## config.mk

```make
export PLATFORM = ihp-sg13g2
export DESIGN_NAME = boot_memory_flat
export DESIGN_NICKNAME = d
export VERILOG_FILES = /design/src/rtl/boot_memory_pkg.sv /design/src/rtl/boot_memory_if.sv /design/src/rtl/boot_memory_ram.sv /design/src/rtl/boot_memory.sv /design/src/flat_wrapper.sv
export SDC_FILE = /design/constraint.sdc
export NUM_CORES = 2
export LEC_CHECK = 0
export ABC_AREA = 1
export BUFFER_PORTS_ARGS = -buffer_cell sg13g2_buf_2
export CORE_UTILIZATION = 57
export DETAILED_ROUTE_END_ITERATION = 10
export MAX_ROUTING_LAYER = Metal4
export PLACE_DENSITY_LB_ADDON = 0.12
export SLEW_MARGIN = 30
export SYNTH_ARGS = -nofsm -noshare
export SYNTH_HDL_FRONTEND = slang
export SYNTH_SLANG_ARGS = --single-unit
export TNS_END_PERCENT = 100
```

## constraint.sdc

```tcl
create_clock -name clk -period 1.4 [get_ports clk]
set_input_delay 0.14 -clock clk [delete_from_list [all_inputs] [get_ports clk]]
set_output_delay 0.14 -clock clk [all_outputs]
set_load 0.05 [all_outputs]
```

## src/rtl/boot_memory_pkg.sv

```systemverilog
// Shared types and defaults for the boot memory: FSM state encoding,
// default geometry and an address-width helper.
package boot_memory_pkg;

  localparam int DEPTH_DEFAULT = 256;
  localparam int WIDTH_DEFAULT = 8;

  typedef enum logic [1:0] {
    ST_CLEAR = 2'd0,
    ST_LOAD  = 2'd1,
    ST_RUN   = 2'd2
  } state_e;

  // A single-word memory still needs a one-bit address.
  function automatic int addr_width(input int depth);
    return (depth > 1) ? $clog2(depth) : 1;
  endfunction

endpackage

```

## src/rtl/boot_memory_if.sv

```systemverilog
// Processor bus and byte-loader stream of the boot memory.
// The slave modport is the memory side; the master modport is the driver side.
interface boot_memory_if #(
  parameter int AW = 8,
  parameter int DW = 8
);
  logic [AW-1:0] Mem_ADDR;
  logic [DW-1:0] Mem_IN;
  logic          write;
  logic [DW-1:0] Mem_OUT;

  logic          ld_valid;
  logic [DW-1:0] ld_data;
  logic          ld_last;
  logic          ld_ready;

  modport slave (
    input  Mem_ADDR, Mem_IN, write, ld_valid, ld_data, ld_last,
    output Mem_OUT, ld_ready
  );

  modport master (
    output Mem_ADDR, Mem_IN, write, ld_valid, ld_data, ld_last,
    input  Mem_OUT, ld_ready
  );
endinterface

```

## src/rtl/boot_memory_ram.sv

```systemverilog
// Storage array: one synchronous write port and one combinational read port.
// Contents have no reset; the owning FSM zeroes them explicitly.
module ram_256x8 #(
  parameter int DEPTH = 256,
  parameter int WIDTH = 8,
  parameter int AW    = 8
) (
  input  logic             clk,
  input  logic             we_i,
  input  logic [AW-1:0]    waddr_i,
  input  logic [WIDTH-1:0] wdata_i,
  input  logic [AW-1:0]    raddr_i,
  output logic [WIDTH-1:0] rdata_o
);
  logic [WIDTH-1:0] mem [DEPTH];

  always_ff @(posedge clk) begin
    if (we_i) begin
      mem[waddr_i] <= wdata_i;
    end
  end

  assign rdata_o = mem[raddr_i];
endmodule

```

## src/rtl/boot_memory.sv

```systemverilog
// Boot memory: zeroes itself, takes an image from a byte loader, then serves
// the processor with an optional write-protected low region.
module boot_memory
  import boot_memory_pkg::*;
#(
  parameter int DEPTH     = DEPTH_DEFAULT,
  parameter int WIDTH     = WIDTH_DEFAULT,
  parameter int ROM_LIMIT = 0
) (
  input  logic         clk,
  input  logic         reset,
  boot_memory_if.slave bus,
  output logic         cpu_reset,
  output logic         boot_done,
  output logic         load_full,
  output logic         wr_fault
);
  localparam int            AW        = addr_width(DEPTH);
  localparam logic [AW-1:0] LAST_ADDR = AW'(DEPTH - 1);

  state_e        state_q, state_d;
  logic [AW-1:0] clr_ptr_q, clr_ptr_d;
  logic [AW-1:0] ld_ptr_q, ld_ptr_d;
  logic          load_full_q, load_full_d;
  logic          wr_fault_q, wr_fault_d;

  logic             ld_accept;
  logic             rom_hit;
  logic             ram_we;
  logic [AW-1:0]    ram_waddr;
  logic [WIDTH-1:0] ram_wdata;

  assign ld_accept = (state_q == ST_LOAD) && bus.ld_valid;
  assign rom_hit   = ($unsigned(32'(bus.Mem_ADDR)) < $unsigned(ROM_LIMIT));

  always_comb begin
    state_d     = state_q;
    clr_ptr_d   = clr_ptr_q;
    ld_ptr_d    = ld_ptr_q;
    load_full_d = load_full_q;
    wr_fault_d  = wr_fault_q;
    case (state_q)
      ST_CLEAR: begin
        clr_ptr_d = clr_ptr_q + 1'b1;
        if (clr_ptr_q == LAST_ADDR) begin
          state_d   = ST_LOAD;
          clr_ptr_d = '0;
          ld_ptr_d  = '0;
        end
      end
      ST_LOAD: begin
        if (ld_accept) begin
          ld_ptr_d = (ld_ptr_q == LAST_ADDR) ? '0 : ld_ptr_q + 1'b1;
          if (bus.ld_last) begin
            state_d = ST_RUN;
          end else if (ld_ptr_q == LAST_ADDR) begin
            // Image filled the whole array without a terminator.
            state_d     = ST_RUN;
            load_full_d = 1'b1;
          end
        end
      end
      ST_RUN: begin
        if (bus.write && rom_hit) begin
          wr_fault_d = 1'b1;
        end
      end
      default: state_d = ST_CLEAR;
    endcase
  end

  always_ff @(posedge clk or posedge reset) begin
    if (reset) begin
      state_q     <= ST_CLEAR;
      clr_ptr_q   <= '0;
      ld_ptr_q    <= '0;
      load_full_q <= 1'b0;
      wr_fault_q  <= 1'b0;
    end else begin
      state_q     <= state_d;
      clr_ptr_q   <= clr_ptr_d;
      ld_ptr_q    <= ld_ptr_d;
      load_full_q <= load_full_d;
      wr_fault_q  <= wr_fault_d;
    end
  end

  // Single write port: the FSM owns it until RUN, then the processor does.
  always_comb begin
    ram_we    = 1'b0;
    ram_waddr = clr_ptr_q;
    ram_wdata = '0;
    case (state_q)
      ST_CLEAR: begin
        ram_we    = !reset;
        ram_waddr = clr_ptr_q;
        ram_wdata = '0;
      end
      ST_LOAD: begin
        ram_we    = ld_accept && !reset;
        ram_waddr = ld_ptr_q;
        ram_wdata = bus.ld_data;
      end
      ST_RUN: begin
        ram_we    = bus.write && !rom_hit && !reset;
        ram_waddr = bus.Mem_ADDR;
        ram_wdata = bus.Mem_IN;
      end
      default: ram_we = 1'b0;
    endcase
  end

  ram_256x8 #(
    .DEPTH (DEPTH),
    .WIDTH (WIDTH),
    .AW    (AW)
  ) u_ram (
    .clk     (clk),
    .we_i    (ram_we),
    .waddr_i (ram_waddr),
    .wdata_i (ram_wdata),
    .raddr_i (bus.Mem_ADDR),
    .rdata_o (bus.Mem_OUT)
  );

  assign bus.ld_ready = (state_q == ST_LOAD);
  assign cpu_reset    = (state_q != ST_RUN);
  assign boot_done    = (state_q == ST_RUN);
  assign load_full    = load_full_q;
  assign wr_fault     = wr_fault_q;
endmodule

```

## src/flat_wrapper.sv

```systemverilog
// flat-port wrapper written by rule: the top's interface ports become plain ports
module boot_memory_flat import boot_memory_pkg::*;
#(
  parameter int DEPTH     = DEPTH_DEFAULT,
  parameter int WIDTH     = WIDTH_DEFAULT,
  parameter int ROM_LIMIT = 0
)
  (clk, reset, cpu_reset, boot_done, load_full, wr_fault, bus_Mem_ADDR, bus_Mem_IN, bus_write, bus_ld_valid, bus_ld_data, bus_ld_last, bus_Mem_OUT, bus_ld_ready);
  boot_memory_if #(.AW(8), .DW(8)) bus_i ();
  input  logic clk;
  input  logic reset;
  output logic cpu_reset;
  output logic boot_done;
  output logic load_full;
  output logic wr_fault;
  input wire logic [$bits(bus_i.Mem_ADDR)-1:0] bus_Mem_ADDR;
  input wire logic [$bits(bus_i.Mem_IN)-1:0] bus_Mem_IN;
  input wire logic [$bits(bus_i.write)-1:0] bus_write;
  input wire logic [$bits(bus_i.ld_valid)-1:0] bus_ld_valid;
  input wire logic [$bits(bus_i.ld_data)-1:0] bus_ld_data;
  input wire logic [$bits(bus_i.ld_last)-1:0] bus_ld_last;
  output wire logic [$bits(bus_i.Mem_OUT)-1:0] bus_Mem_OUT;
  output wire logic [$bits(bus_i.ld_ready)-1:0] bus_ld_ready;
  assign bus_i.Mem_ADDR = bus_Mem_ADDR;
  assign bus_i.Mem_IN = bus_Mem_IN;
  assign bus_i.write = bus_write;
  assign bus_i.ld_valid = bus_ld_valid;
  assign bus_i.ld_data = bus_ld_data;
  assign bus_i.ld_last = bus_ld_last;
  assign bus_Mem_OUT = bus_i.Mem_OUT;
  assign bus_ld_ready = bus_i.ld_ready;
  boot_memory #(.DEPTH(DEPTH), .WIDTH(WIDTH), .ROM_LIMIT(ROM_LIMIT)) u_core (.clk(clk), .reset(reset), .bus(bus_i), .cpu_reset(cpu_reset), .boot_done(boot_done), .load_full(load_full), .wr_fault(wr_fault));
endmodule
```

# After elaboration in Yosys (flattened, before gate mapping)

Memories as Yosys holds them, arrays and structs flattened.
Index checks and enable logic that the tools add are counted.

Register bits after elaboration: 19
Bits in latches: 0
Memory bits (writable): 2048
Bits in read-only memories: 0
Logic and storage cells: 41
Memories kept: 1

Add/sub/neg operators: 2
Multiply operators: 0
Div/mod/pow operators: 0
Order comparisons: 0
Eq/ne operators: 8
Shifts and indexed selects: 0
Multiplexer cells: 15
Bitwise gates (word level): 2
Reductions and logical operators: 9

Memory list:

| memory           | depth | bits a word | rd ports | clocked after memory_dff | write ports | line                  | text |
|---|---|---|---|---|---|---|---|
| u_core.u_ram.mem | 256   | 8           | 1        | 0                        | 1           | boot_memory_ram.sv:15 | `logic [WIDTH-1:0] mem [DEPTH];` |

Operators by type and width:

| cell                                                                     | number |
|---|---|
| 8-bit one-hot mux with 2 select lines                                    | 3 |
| 8-bit two-way mux                                                        | 4 |
| 8-bit by 1-bit adder with 8-bit output (second input constant)           | 2 |
| 8-bit == test (second input constant)                                    | 2 |
| 2-bit two-way mux                                                        | 4 |
| 4-bit AND reduction                                                      | 2 |
| 2-bit one-hot mux with 3 select lines                                    | 1 |
| 2-bit by 1-bit inequality test with 1-bit output (second input constant) | 2 |
| 1-bit logical AND                                                        | 3 |
| 3-bit by 2-bit inequality test with 1-bit output (second input constant) | 1 |
| 1-bit one-hot mux with 3 select lines                                    | 1 |
| 3-bit AND reduction                                                      | 1 |
| 2-bit by 1-bit == test with 1-bit output (second input constant)         | 1 |
| 2-bit == test (second input constant)                                    | 1 |
| 2-bit zero test                                                          | 1 |
| 1-bit two-way mux                                                        | 2 |
| 2-bit inequality test (second input constant)                            | 1 |
| 1-bit NOT                                                                | 2 |
| 2-bit nonzero test                                                       | 1 |
| 1-bit zero test                                                          | 1 |

# Logic depth before layout (Yosys ltp)

Word-level depth: 6
Gate-level depth with buffers: 19

# Hierarchy

A second synthesis with hierarchy kept.

Cell total of the unflattened synthesis: 12340
Area, all modules: 202031.4 um^2

By module, submodules not included:

| module      | times used | cells each | area an instance (um^2) | sequential area each (um^2) |
|---|---|---|---|---|
| ram_256x8   | 1          | 12172      | 199847.1                | 100329.1 |
| boot_memory | 1          | 168        | 2184.3                  | 930.8 |

# Worst setup path after synthesis

OpenSTA, ideal clock, no wires.

Path type: reg-to-reg
Start: register u_core.state_q[0]
End: memory u_core.u_ram.mem[133][7]
Library setup time: 130 ps
Data arrival time: 1456 ps
Setup slack: -186 ps
Cell stages (with the launch flop): 18
Clock period less this slack: 1586 ps
Cells stage by stage: dfrbpq_1 > inv_4 > nand2_2 > buf_16 > inv_8 > nor2_2 > a221oi_1 > buf_4 > inv_4 > nand3_1 > buf_4 > nor2_2 > buf_8 > buf_16 > nand2_2 > buf_8 > buf_16 > o21ai_1

Longest elaborated chain between the ends: 6
Elaborated cells on any way between the ends: 10
Those cells by class: eq/ne (2); mux (5); reduce/logical (3)

RTL lines:

| element                                  | line                                 | text |
|---|---|---|
| from (decl)                              | boot_memory.sv:21                    | `state_e state_q, state_d;` |
| from (signal assigned)                   | boot_memory.sv:80                    | `state_q <= state_d;` |
| 2-bit by 1-bit == test with 1-bit output | boot_memory.sv:33, boot_memory.sv:93 |  |
| 1-bit logical AND                        | boot_memory.sv:33                    | `assign ld_accept = (state_q == ST_LOAD) && bus.ld_valid;` |
| 1-bit logical AND                        | boot_memory.sv:100                   | `ram_we = ld_accept && !reset;` |
| 1-bit one-hot mux with 3 select lines    | boot_memory.sv:93                    | `case (state_q)` |
| 1-bit two-way mux                        | boot_memory_ram.sv:18                | `if (we_i) begin` |
| 1-bit two-way mux (not written as such)  | boot_memory_ram.sv:19                | `mem[waddr_i] <= wdata_i;` |
| to (decl)                                | boot_memory_ram.sv:15                |  |

Parallel ways exist; a longest one is shown, timed or not.

# Final worst setup path

Start: input port bus_Mem_ADDR[0]
End: output port bus_Mem_OUT[2]

Longest elaborated chain between the ends: 1

RTL lines:

| element                 | line               | text |
|---|---|---|
| from (decl)             | flat_wrapper.sv:16 | `input wire logic [$bits(bus_i.Mem_ADDR)-1:0] bus_Mem_ADDR;` |
| memory read 256 x 8 bit | -                  |  |
| to (decl)               | flat_wrapper.sv:22 | `output wire logic [$bits(bus_i.Mem_OUT)-1:0] bus_Mem_OUT;` |

No other way between the ends.

==> metrics.md <==
| Metric | Value |
|---|---|
| Mapped cell area | between 200000 and 250000 µm² |
| Residual DRC | 0 |
| Max-fanout violation count | 2 |
| Clock-pin slew on the worst setup and hold paths | roughly 0.02 ns |
| Vias in the first global route | between 90000 and 100k |
| Area delta synth->final | 27.8% |
| Maxcap violations | 0 |
| Gp weighted congestion | 0.626 |
| Outcome | finished with violations |
| FF-to-FF setup slack | -0.59 ns |
| DRT iter0 DRCs | around 6900 |
| Largest net degree at the start of global routing | 17 |
| HPWL Detailed | ~360000 µm |
| DP Area | roughly 240000 µm² |
| Die span in x | between 600 and 700 µm |
| Top post-synthesis cells by area | dfrbpq_1 50%, nand2_1 11%, o21ai_1 10%, nand3_1 6.0%, buf_16 4.3% |
| Syn Inst Count | between 10000 and 15000 |
| Fill cells | around 16000 |
| PnR worst setup slack | -0.968 ns |
| Share of the synthesized area in the top cell type | 50.5% |
| Buffers on Ports | 40 |
| Core footprint | ~350000 µm² |
| Most used DFF post-synth | dfrbpq_1 |
| I/O pins | 42 |
| Antenna violations before repair | 1 |
| Gr usage total | between 20% and 30% |
| Violated checks | fanout limit, setup timing |
| Rows | about 160 |
| Total CTS buffers | 340 |
| Number of distinct library cells after synthesis | 32 |
| Reg2reg end | u_core.u_ram.mem[90][6] |
| CP Launch Type | input pin |
| Worst slew pin tran | a little over 0.3 ns |
| Die Y | between 600 and 700 µm |
| Final Setup Violations | 2063 |
| Final Cell Area | approximately 260000 µm² |
| Internal power | between 100000 and 150000 µW |
| Sequential Area | 101000 µm² |
| Antenna-violating nets left | 0 |
| Fmax | ~0.42 GHz |
| Crit path launch | bus_Mem_ADDR[0] |
| Leading area contributor after synthesis | dfrbpq_1 |
| Crit path capture | bus_Mem_OUT[2] |
| Sequential element share of the synthesized area | around 50% |
| N_taps | 0 |
| Routed WL | 479000 µm |
| Final period util | 169% |
| Clock skew | around 0.016 ns |
| Critical path arrival | 2.23 ns |
| Ys Warns | 1 |
| Initial core utilization | between 50% and 60% |
| Reg power frac | a little under three fifths |
| CP Max Fanout | 8 |
| Comb pwr share | under 10% |
| Pwr Density | 551 nW/µm² |
| Slew margin rel. | approximately 90% |
| Lkg Pwr | between 7 and 8 µW |
| First-pass GRT wire length | slightly above 700000 µm |
| Vias per inst | ~5.8 |
| Multi-input gate area | 74000 µm² |
| Mapped Avg Cell Area | about 16 µm² |
| NetSw | about 23000 µW |
| Pre-CTS setup slack | -1.51 ns |
| Hold Startpoint | bus_Mem_IN[4] |
| RSZ-0062 raised after global routing | true |
| Worst Setup End Kind | output pin |
| Yosys reg bits | 2067 |
| Fin crit period | approximately 2.4 ns |
| Clk pwr share | just under 40% |
| Via Count | a little over 100k |
| DR pass1 iterations | 6 |
| Maximum buffer depth of the clock tree | 4 |
| VDD IR max | ~35 mV |
| Net Sw Frac | around 16% |
| Htree depth | 6 |
| GR Overflow Total | 0 |
| Worst-Skew Late Latency | between 0.4 and 0.5 ns |
| Worst EP required | roughly 1.3 ns |
| DR WL/cell | 27.4 µm |
| Nets | between 15000 and 20000 |
| DIE AREA | between 300000 and 400000 µm² |
| Fin. max-slew vios | 0 |
| Worst hold-check path type | in -> reg |
| CTS tree | done |
| RR Startpoint | u_core.state_q[0] |
| Final Hold Fails | 0 |
| Root buffer cell | buf_16 |
| CP Class | in -> out |
| Share of cells above drive strength 1 | roughly 15% |
| Clock sinks | between 2000 and 2500 |
| Worst reg2reg path depth | 22 |
[stage by stage]
stage | TNS, ns | hold WS, ns | power (µW) | utilization (%) | cells
2_1_floorplan | -297.39 | 0.260 | 84000 | - | 14300
3_3_place_gp | -1800.56 | 0.274 | 86300 | 67.5 | 17000
3_5_place_dp | -1855.91 | 0.278 | 86300 | 67.5 | 17000
4_1_cts | -976.19 | 0.00683 | 141000 | 72.5 | 17400
5_1_grt | -1256.13 | 0.0282 | 144000 | 73.3 | 17500
6_report | -948.74 | 0.183 | 141000 | 73.3 | 17500
[placed cells by master (no fill, tap or decap)]
cell and instances:
and3_1 1, inv_1 383, a221oi_1 1, nand2_1 2626, a21o_1 2, buf_16 463
inv_8 4, nand2b_2 1, dlygate4sd3_1 10, buf_1 2343, dfrbpq_1 2049, nand3_1 1321
buf_4 567, nor4_1 2, nand2b_1 798, inv_4 7, nor2b_1 2, tiehi 2048
xnor2_1 8, nor3_2 6, dfrbpq_2 18, nand3b_1 198, o21ai_1 2264, a21oi_2 4
a21oi_1 326, and2_1 3, a22oi_1 11, nor3_1 53, inv_2 4, nor2_2 51
nor2_1 318, or2_1 1, buf_8 559, tielo 1, nand2_2 531, antennanp 2
buf_2 477
[cell families (layout without fill, tap and decap cells)]
family / Yosys count / in the layout / synth area share, %
other: 2 / 2051 / 0.00724
AO/OA/AOI/OAI: 2608 / 2608 / 11.8
flip-flops: 2067 / 2067 / 50.5
AND/OR/NAND/NOR: 5912 / 5912 / 24.5
XOR/XNOR: 8 / 8 / 0.0579
buffers and inverters: 1696 / 4817 / 13.2
[worst max-delay path: stages]
cell,delay [ns]
buf_2,0.06
buf_4,0.16
buf_8,0.13
buf_4,0.12
buf_1,0.13
nand2_1,0.07
nand3_1,0.05
nand3_1,0.15
nand3_1,0.10
nand3_1,0.16
nand3_1,0.08
nand3_1,0.25
nand2_2,0.09
nand2_2,0.12
buf_4,0.11
nand2_2,0.06
buf_4,0.11
buf_4,0.12
[flip-flops by register name (all words and copies together), names as in the netlist]
register	cells
u_core.clr_ptr_q	8
u_core.u_ram.mem	2048
u_core.ld_ptr_q	8
u_core.load_full	1
u_core.state_q	2
[area by class of cell]
cell class / count / share of cell area (%)
Sequential cell: 2067 / 39.5
Tie cell: 2049 / 5.80
Clock buffer: 350 / 6.19
Multi-Input combinational cell: 8528 / 28.9
Timing Repair Buffer: 4069 / 18.7
Antenna cell: 2 / 0.00425
Inverter: 398 / 0.883
[Yosys cell counts (8+ instances only)]
library cell / instances
nand2b_1: 799
nor2_1: 332
a21oi_1: 330
inv_1: 386
buf_16: 188
buf_2: 271
xnor2_1: 8
nor3_1: 54
buf_8: 330
nand3_1: 1321
buf_1: 272
nand2_1: 2902
o21ai_1: 2264
nor2_2: 37
a22oi_1: 11
buf_4: 237
nand2_2: 255
nand3b_1: 198
dfrbpq_1: 2067
[power groups by stage]
stage          combinational, µW  sequential [µW]  clock (µW)
3_3_place_gp                5640            80600           0
2_1_floorplan               3320            80600           0
5_1_grt                     6650            80000       57300
6_report                    6110            80000       55200
4_1_cts                     5860            80000       55100
3_5_place_dp                5710            80600           0
[routing by layer]
layer / share of wire, % / up-vias / routed length [µm] / track usage [%]
Metal1: - / 50200 / - / -
Metal5: 0 / - / 0 / -
Metal4: 6.1 / 0 / 29200 / 0.807
Metal3: 43 / 3768 / 207000 / 23.8
Metal2: 51 / 46500 / 243000 / 36.7
[what timing repair did]
item | in CTS | in global routing
gates resized for setup | 175 | 270
setup buffers | 53 | 121
endpoints found under the hold margin | 16 | 0
hold buffers | 10 | 0
endpoints found under the setup margin | 2063 | 2070
gates cloned | 0 | 0
pin swaps | 98 | 165
[worst min-delay path by stage]
stage	endpoint	slack (ns)	cells after the start
after detailed placement	u_core.u_ram.mem[222][3]	0.28	2
after global routing	u_core.u_ram.mem[116][1]	0.03	5
after CTS	u_core.u_ram.mem[118][4]	0.007	5
after floorplan	u_core.clr_ptr_q[1]	0.26	1
final	u_core.u_ram.mem[118][4]	0.18	5
after global placement	u_core.u_ram.mem[28][2]	0.27	2
Power figures use the tool's default switching activity.
